**config.mk**
```make
export PLATFORM = asap7
export DESIGN_NAME = hiscore_ram_arbiter
export DESIGN_NICKNAME = d
export VERILOG_FILES = /design/src/rtl/hiscore_ram_arbiter.sv
export SDC_FILE = /design/constraint.sdc
export NUM_CORES = 1
export LEC_CHECK = 0
export ABC_AREA = 1
export BUFFER_PORTS_ARGS = -buffer_cell BUFx2_ASAP7_75t_R
export CAP_MARGIN = 40
export CORE_UTILIZATION = 30
export CORNER = WC
export CTS_CLUSTER_SIZE = 28
export DETAILED_ROUTE_END_ITERATION = 10
export GPL_TIMING_DRIVEN = 0
export PLACE_DENSITY = 0.57
export SKIP_CTS_REPAIR_TIMING = 1
export SLEW_MARGIN = 20
export SYNTH_ARGS = -nofsm -noshare
export SYNTH_HDL_FRONTEND = slang
export SYNTH_SLANG_ARGS = --single-unit
export TNS_END_PERCENT = 30
```
**constraint.sdc**
```tcl
# times in ps, capacitances in fF
create_clock -name clk -period 465 [get_ports clk]
set_input_delay 93 -clock clk [delete_from_list [all_inputs] [get_ports clk]]
set_output_delay 93 -clock clk [all_outputs]
set_load 0.5 [all_outputs]
```
**src/rtl/hiscore_ram_arbiter.sv**
```systemverilog
// hiscore_ram_arbiter: shares one game RAM port between the CPU and the
// hiscore engine by pausing the CPU, letting the bus settle, then granting.
//
// Ports:
//   clk, reset (sync, active-low)
//   hs_access, hs_write, hs_address, hs_data_in -> hiscore engine request
//   hs_data_out, hs_grant                       -> hiscore engine response
//   cpu_address, cpu_dout, cpu_wr, cpu_bus_idle -> game CPU side
//   pause_cpu                                   -> CPU pause request
//   ram_address, ram_data, ram_we, ram_q        -> shared RAM port
module hiscore_ram_arbiter #(
    parameter int         HS_ADDRESSWIDTH = 10,
    parameter logic [7:0] SETTLE_CYCLES   = 8'd4,
    parameter logic [7:0] RELEASE_CYCLES  = 8'd2
) (
    input  logic                       clk,
    input  logic                       reset,
    input  logic                       hs_access,
    input  logic                       hs_write,
    input  logic [HS_ADDRESSWIDTH-1:0] hs_address,
    input  logic [7:0]                 hs_data_in,
    output logic [7:0]                 hs_data_out,
    output logic                       hs_grant,
    input  logic [HS_ADDRESSWIDTH-1:0] cpu_address,
    input  logic [7:0]                 cpu_dout,
    input  logic                       cpu_wr,
    input  logic                       cpu_bus_idle,
    output logic                       pause_cpu,
    output logic [HS_ADDRESSWIDTH-1:0] ram_address,
    output logic [7:0]                 ram_data,
    output logic                       ram_we,
    input  logic [7:0]                 ram_q
);

    typedef enum logic [2:0] {
        IDLE,
        PAUSE_REQ,
        SETTLE,
        GRANT,
        RELEASE
    } state_t;

    state_t     state;
    logic [7:0] cnt;
    logic       was_grant;

    always_ff @(posedge clk) begin
        if (!reset) begin
            state       <= IDLE;
            cnt         <= 8'd0;
            pause_cpu   <= 1'b0;
            hs_data_out <= 8'h00;
            was_grant   <= 1'b0;
        end else begin
            // RAM data for an address presented in GRANT arrives one
            // cycle later, so capture it the cycle after GRANT.
            was_grant <= (state == GRANT);
            if (was_grant) begin
                hs_data_out <= ram_q;
            end
            unique case (state)
                IDLE: begin
                    if (hs_access) begin
                        state     <= PAUSE_REQ;
                        pause_cpu <= 1'b1;
                    end
                end
                PAUSE_REQ: begin
                    if (!hs_access) begin
                        state <= RELEASE;
                        cnt   <= RELEASE_CYCLES;
                    end else if (cpu_bus_idle) begin
                        state <= SETTLE;
                        cnt   <= SETTLE_CYCLES;
                    end
                end
                SETTLE: begin
                    if (!hs_access) begin
                        state <= RELEASE;
                        cnt   <= RELEASE_CYCLES;
                    end else if (cnt == 8'd0) begin
                        state <= GRANT;
                    end else begin
                        cnt <= cnt - 8'd1;
                    end
                end
                GRANT: begin
                    if (!hs_access) begin
                        state <= RELEASE;
                        cnt   <= RELEASE_CYCLES;
                    end
                end
                RELEASE: begin
                    // A fresh request re-settles without letting the CPU go.
                    if (hs_access) begin
                        state <= SETTLE;
                        cnt   <= SETTLE_CYCLES;
                    end else if (cnt == 8'd0) begin
                        state     <= IDLE;
                        pause_cpu <= 1'b0;
                    end else begin
                        cnt <= cnt - 8'd1;
                    end
                end
                default: begin
                    state     <= IDLE;
                    pause_cpu <= 1'b0;
                end
            endcase
        end
    end

    assign hs_grant = (state == GRANT);

    always_comb begin
        ram_address = cpu_address;
        ram_data    = cpu_dout;
        ram_we      = cpu_wr;
        unique case (state)
            GRANT: begin
                ram_address = hs_address;
                ram_data    = hs_data_in;
                ram_we      = hs_write & hs_access;
            end
            SETTLE, RELEASE: begin
                ram_we = 1'b0;
            end
            default: begin
                ram_we = cpu_wr;
            end
        endcase
    end

endmodule

```
Word level (Yosys, flattened, before mapping) --
Cells that the tools add are included. W data, S select, Z words.
Word-level totals: register bits after elaboration 21, output and inout bits 29
Operators by class: $add $sub $neg 1, equal/unequal tests 11, multiplexer cells 23, bitwise operators 2, reductions and logical operators 8
Operators by type and width (number):
- $mux W8 | 7
- $pmux W8 S4 | 1
- $mux W3 | 8
- $pmux W3 S5 | 1
- $mux W10 | 1
- $ne A3 B3 Y1 const B | 3
- $logic_not A8 Y1 | 1
- $ne A2 B2 Y1 const B | 4
- $sub A8 B1 Y8 const B | 1
- $eq A3 B2 Y1 const B | 2
- $reduce_and A5 Y1 | 1
- $reduce_and A4 Y1 | 1
- $reduce_bool A4 Y1 | 1
- $eq A3 B1 Y1 const B | 1
- $eq A3 B3 Y1 const B | 1
- $logic_not A3 Y1 | 1
- $mux W1 | 3
- $pmux W1 S3 | 1
- $reduce_and A3 Y1 | 1
- $reduce_or A3 Y1 | 1
- $pmux W1 S2 | 1
- $reduce_or A2 Y1 | 1
- $and A1 B1 Y1 | 1
- $not A1 Y1 | 1

Longest topological paths before layout --
Gate-level depths: netlist of run 1.
word-level depth 4, mapped depth 9, gate-level depth less buffers 8

Worst setup path after synthesis of run 1 --
No wires, ideal clock.
kind reg2out, start point reg state[0], end point out ram_address[0], arrival 296.8 ps, data required time 372.0 ps, setup slack 75.2 ps, stages on the path, launching flop included 7, buffers on the path 3, cell sequence DFFHQNx1 -> BUFx6f -> INVx1 -> BUFx2 -> BUFx2 -> AND3x1 -> AO21x1
Between the ends: longest elaborated chain between the ends 2
Ends and longest elaborated chain:
- start, declared | RTL line 43 | state_t state;
- start signal, assigned | RTL line 49 | state <= IDLE;
- start signal, assigned | RTL line 64 | state <= PAUSE_REQ;
- start signal, assigned | RTL line 70 | state <= RELEASE;
- $eq A3 B2 Y1 | RTL line 119 | unique case (state)
- $mux W10 | RTL line 119
- end, declared | RTL line 29 | output logic [HS_ADDRESSWIDTH-1:0] ram_address,
No other way between the ends.

Worst setup path after layout of run 1 --
Same ends and word-level chain as after synthesis.

==> flow_summary.yaml, run 1 <==
status:
  status: "finished, violations left"
  violations: "setup timing"
logic_synthesis:
  synth_warnings: 1
  seq_area_frac_synth_pct: 25.0
  synth_comb_area_leader: "simple AND/OR/NAND/NOR gates"
  synth_async_sr_flop_share_pct: 0
  synth-compound-area-share_pct: 28.4
  synth_fp_nets: 259
  yosys.area_share.simple_pct: 31.4
  syn_inst: 209
  syn_area_um2: 24.5
  ys_ff_latch: 21
  ys.flop_type: "DFFHQNx1"
  synth_cell_types: 28
  synth_fa_ha_area_share_pct: 0
  syn_avg_cell_area_um2: 0.117
  synth_xor_area_share_pct: 1.31
power_and_ir_drop:
  power-per-cell-area_mw_per_mm2: 7530
  ir_drop_mv: 2.03
  p_leak_nw: 496
clock_tree:
  clock-root-buffer: "BUFx2"
  insertion_delay_ps: 71
  htree_levels: 1
  numCtsBuffers: 3
  cts.path.max_buffers: 2
  cts_sinks: 21
  cts_tree: "done"
  clk_pin_slew_ps: 60
timing:
  clock_skew_ps: 5.98
  period_share_pct: 104
  maxSlewHeadroom_pct: 45.3
  finalSetupViolCount: 17
  worst_pin_slew_ps: 175
  fmax_mhz: 2080
  rsz0062_at_grt: "true"
  timing.final.max_slew_violations: 0
  hold_viol: 0
  worst_slack_ps: -16.7
  finalCriticalPeriod_ps: 482
routing:
  dr.pass1.iters: 3
  viasPerCell: 5.47
  vias: 2047
  ant_nets: 0
  drt-initial-drc-count: 32
  drt-wirelength-per-cell_um: 1.43
  drc_errors: 0
  routed_wl_um: 535
finish:
  layout_commonest_cell: "BUFx2"
  nets: 359
  fill_cells: 451
  final_area_um2: 34.9
  antenna_cells: 0
  area_growth_syn_to_layout_pct: 42.6
  layout_common_cells: "94 x BUFx2, 23 x NAND2x1, 22 x AND3x1, 21 x AO21x1, 21 x DFFHQNx1"
  multi_input_area_um2: 15.1
  seq_area_um2: 6.12
  finalNonFillerCells: 374
  drive_gt1_share_pct: 50.3
critical_path:
  required_ps: 372
  cp_max_fo: 10
  start_kind: "register"
  critPathKind: "register to output port"
  r2r_setup_slack_ps: 48
  end_kind: "output port"
  crit_arrival_ps: 389
global_routing:
  grt_max_degree: 13
  grt_use_m2_pct: 10.8
  overflow: 0
  grt_pass1_wl_um: 837
  track_usage_pct: 5.16
  use_m3_pct: 9.52
  use_m4_pct: 2.56
  busiest_layer: "M2"
  grt_pass1_vias: 1985
floorplanning:
  die_w_um: 11.0
  core_um2: 79.9
  initial_utilization_pct: 30.6
  boundaryPins: 79
  die_h_um: 11.0
  fp-row-count: 33
  dieArea_um2: 122
place:
  postPlaceCellArea_um2: 32.0
  gp_congestion: 0.546
  dp_hpwl_um: 425
  io_buffers: 77
  dp_cells: 352
flow_run:
  drv_cap: 0
hold_path:
  hold_class: "primary input to register"
[kinds of logic (layout without fill, tap and decap cells)]
| logic type | after synthesis | after routing |
|---|---|---|
| flops | 21 | 21 |
| compound gates | 64 | 64 |
| xor+xnor | 2 | 2 |
| simple gates | 75 | 75 |
| buf+inv | 47 | 146 |
[where the power goes]
group	internal (mW)	leakage [nW]	switching, mW
combinational	0.0744	434	0.0939
sequential	0.0584	54.4	0.00955
clock	0.0123	7.07	0.0136
total	0.145	496	0.117
[layer usage]
metal  routed length, um  vias up
M1                     -      882
M5                    36        0
M3                   233      109
M4                    60       39
M7                     0        -
M6                     0        0
M2                   204     1017
[state kept, by name, summed over array words and instances (netlist names)]
register and flops:
cnt 8, hs_data_out 8, pause_cpu 1, state 3, was_grant 1
[synth_stat cells (3+ instances only)]
cell,number,share of area (%)
AND2x2,3,1.1
AND3x1,22,7.9
AO21x1,21,7.5
AOI21x1,18,8.6
BUFx2,15,4.5
BUFx6f,5,3.0
DFFHQNx1,21,25
INVx1,18,3.2
INVx2,4,0.95
NAND2x1,23,8.2
NAND3x1,7,4.6
NOR2x1,10,3.6
NOR2x2,4,2.4
OA211x2,9,4.3
OAI21x1,13,6.2
[final timing paths]
| check | to | startpoint | depth (start not counted) |
|---|---|---|---|
| setup reg to reg | cnt[1]$_SDFFE_PN0P_ | state[2]$_SDFFE_PN0P_ | 10 |
| hold / removal | state[2]$_SDFFE_PN0P_ | hs_access | 4 |
| setup / recovery | ram_address[0] | state[0]$_SDFFE_PN0P_ | 8 |
| hold reg to reg | cnt[7]$_SDFFE_PN0P_ | cnt[7]$_SDFFE_PN0P_ | 2 |
[stage by stage]
| step | util (%) | hold slack, ps | setup WS (ps) | power, mW | setup TNS [ps] |
|---|---|---|---|---|---|
| 3_3_place_gp | 40.1 | 101 | 26.4 | 0.227 | 0 |
| 4_1_cts | 40.6 | 70.8 | -66.7 | 0.252 | -873 |
| 6_report | 43.7 | 73.1 | -16.7 | 0.263 | -209 |
| 3_5_place_dp | 40.1 | 101 | 25.8 | 0.227 | 0 |
| 2_1_floorplan | - | 97.2 | 75.2 | 0.204 | 0 |
| 5_1_grt | 43.7 | 73.1 | -29.3 | 0.274 | -410 |
[worst max-delay path, stage by stage (launching register included)]
cell and delay [ps]:
DFFHQNx1 91, BUFx6f 36, INVx4 13, AND3x1 40, BUFx6f 32, INVx8 14, BUFx12f 28, AO21x1 30
BUFx2 28
[cell type report]
cell class,instances,share of cell area [%]
sequential,21,17.6
buffer,23,7.44
timing repair buffer,95,21.0
inverter,24,4.01
clock buffer,4,1.21
multi-input combinational,141,43.2
tap,66,5.52
Note: power is estimated with default switching activity, not from simulation.
==> run 2, diff against run 1 <==
--- a/config.mk
+++ b/config.mk
@@ -5,7 +5,7 @@
 export SDC_FILE = /design/constraint.sdc
 export NUM_CORES = 1
 export LEC_CHECK = 0
-export ABC_AREA = 1
+export ABC_AREA = 0
 export BUFFER_PORTS_ARGS = -buffer_cell BUFx2_ASAP7_75t_R
 export CAP_MARGIN = 40
 export CORE_UTILIZATION = 30
@@ -13,7 +13,7 @@
 export CTS_CLUSTER_SIZE = 28
 export DETAILED_ROUTE_END_ITERATION = 10
 export GPL_TIMING_DRIVEN = 0
-export PLACE_DENSITY = 0.57
+export PLACE_DENSITY = 0.58
 export SKIP_CTS_REPAIR_TIMING = 1
 export SLEW_MARGIN = 20
 export SYNTH_ARGS = -nofsm -noshare
==> flow_summary.yaml, run 2 <==
timing:
  fmax_mhz: 1970
  fin_setup_tns_ps: -731
  worst_slack_ps: -41.5
  maxSlewHeadroom_pct: 62.8
  hold_viol: 0
  period_share_pct: 109
  rsz0062_at_grt: "true"
  holdWs_ps: 78.1
  worst_pin_slew_ps: 119
  clock_skew_ps: 6.39
  finalSetupViolCount: 19
  finalCriticalPeriod_ps: 507
  timing.final.max_slew_violations: 0
routing:
  routed_wl_um: 499
  drt-wirelength-per-cell_um: 1.41
  viasPerCell: 5.62
  dr.pass1.iters: 3
  drt-initial-drc-count: 35
  vias: 1988
  ant_nets: 0
  drc_errors: 0
critical_path:
  crit_arrival_ps: 414
  cp_max_fo: 7
  required_ps: 372
  start_kind: "register"
  end_kind: "output port"
  critPathKind: "register to output port"
floorplanning:
  initial_utilization_pct: 30.7
  boundaryPins: 79
  die_h_um: 10.5
  core_um2: 71.0
  fp-row-count: 31
  die_w_um: 10.5
  dieArea_um2: 111
clock_tree:
  cts_tree: "done"
  clk_pin_slew_ps: 59
  cts.path.max_buffers: 2
  clock-root-buffer: "BUFx2"
  numCtsBuffers: 3
  htree_levels: 1
  insertion_delay_ps: 71
  cts_sinks: 21
place:
  gp_congestion: 0.525
  postPlaceCellArea_um2: 29.2
  dp_hpwl_um: 385
  io_buffers: 78
logic_synthesis:
  synth_warnings: 1
  synth_async_sr_flop_share_pct: 0
  ys.flop_type: "DFFHQNx1"
  ys_top_cells_by_count: "26 x AND2x2, 25 x AO21x1, 23 x INVx1"
  syn_inst: 197
  synth_cell_types: 28
  ys_ff_latch: 21
  yosys-top-cells-area: "DFFHQNx1 28%, AND2x2 10%, AO21x1 10%"
  syn_avg_cell_area_um2: 0.110
  synth_top_area_share_pct: 28.2
  yosys.area.top_type: "DFFHQNx1"
  syn_area_um2: 21.8
  yosysMostFrequentCell: "AND2x2"
  seq_area_frac_synth_pct: 28.2
  synth_fp_nets: 247
finish:
  antenna_cells: 0
  seq_area_um2: 6.12
  area_growth_syn_to_layout_pct: 43.8
  nets: 343
  multi_input_area_um2: 12.7
  layout_commonest_cell: "BUFx2"
  fill_cells: 391
  final_area_um2: 31.3
  drive_gt1_share_pct: 63.7
  final_util_pct: 44.1
  top_regs: "cnt: 8 flops, hs_data_out: 8 flops, state: 3 flops"
  layout_common_cells: "106 x BUFx2, 25 x AO21x1, 22 x INVx1, 22 x AND2x2, 21 x DFFHQNx1"
power_and_ir_drop:
  ir_drop_mv: 0.958
  p_total_mw: 0.104
  p_leak_nw: 484
  power-per-cell-area_mw_per_mm2: 3310
global_routing:
  overflow: 0
  grt_max_degree: 13
  track_usage_pct: 5.39
  grt_pass1_wl_um: 789
  grt_pass1_vias: 1888
status:
  violations: "setup timing"
  status: "finished, violations left"
flow_run:
  drv_cap: 0
hold_path:
  hold_class: "primary input to register"
run 2: routing by layer:
metal | share of wire [%] | GRT usage (%) | routed length [um] | up-vias
M1 | - | - | - | 840
M2 | 38 | 11.0 | 192 | 978
M3 | 42 | 10.1 | 211 | 129
M4 | 12 | 2.83 | 60 | 41
M5 | 6.6 | 2.60 | 33 | 0
M6 | 0 | 0 | 0 | 0
M7 | 0 | 0 | 0 | -
run 2: critical path, cell delays in order (launching register included):
cell,delay (ps)
DFFHQNx1,91
BUFx6f,32
INVx4,11
OR3x1,49
BUFx6f,34
INVx4,14
BUFx3,30
AND2x2,30
AO21x1,22
BUFx2,26
run 2: logic make-up after synthesis:
| family | synth area share [%] |
|---|---|
| adders and majority gates | 0.603 |
| buffers and inverters | 14.7 |
| DFF | 28.2 |
| and+or+nand+nor | 28.4 |
| xor gates and xnor gates | 0.737 |
| AOI/OAI and AO/OA | 27.4 |
run 2: report_power, final:
| part | total, mW | switching [mW] | leakage, nW | internal (mW) |
|---|---|---|---|---|
| clock network | 0.0258 | 0.0135 | 7.07 | 0.0123 |
| logic | 0.0325 | 0.0130 | 423 | 0.0190 |
| registers | 0.0453 | 0.00134 | 54.0 | 0.0440 |
run 2: worst paths after layout:
check | from | end | slack (ps) | cells past startpoint
max | state[2]$_SDFFE_PN0P_ | ram_data[4] | -42 | 9
min | reset | state[2]$_SDFFE_PN0P_ | 78 | 4
max reg2reg | state[2]$_SDFFE_PN0P_ | cnt[1]$_SDFFE_PN0P_ | 28 | 8
min reg2reg | cnt[5]$_SDFFE_PN0P_ | cnt[5]$_SDFFE_PN0P_ | 104 | 1
run 2: layout make-up:
type	count	share of cell area [%]
plain buffers	25	7.46
flip-flops and latches	21	19.6
clock buffers	4	1.35
repair buffers	91	21.5
multi-input cells	126	40.5
inverters	25	3.82
well taps	62	5.78
run 2: per-stage QoR:
step	cells	setup slack, ps
CTS	341	-107
global placement	337	-13.8
floorplan	197	37.7
finish	354	-41.5
detailed placement	337	-13.5
global route	354	-56.5
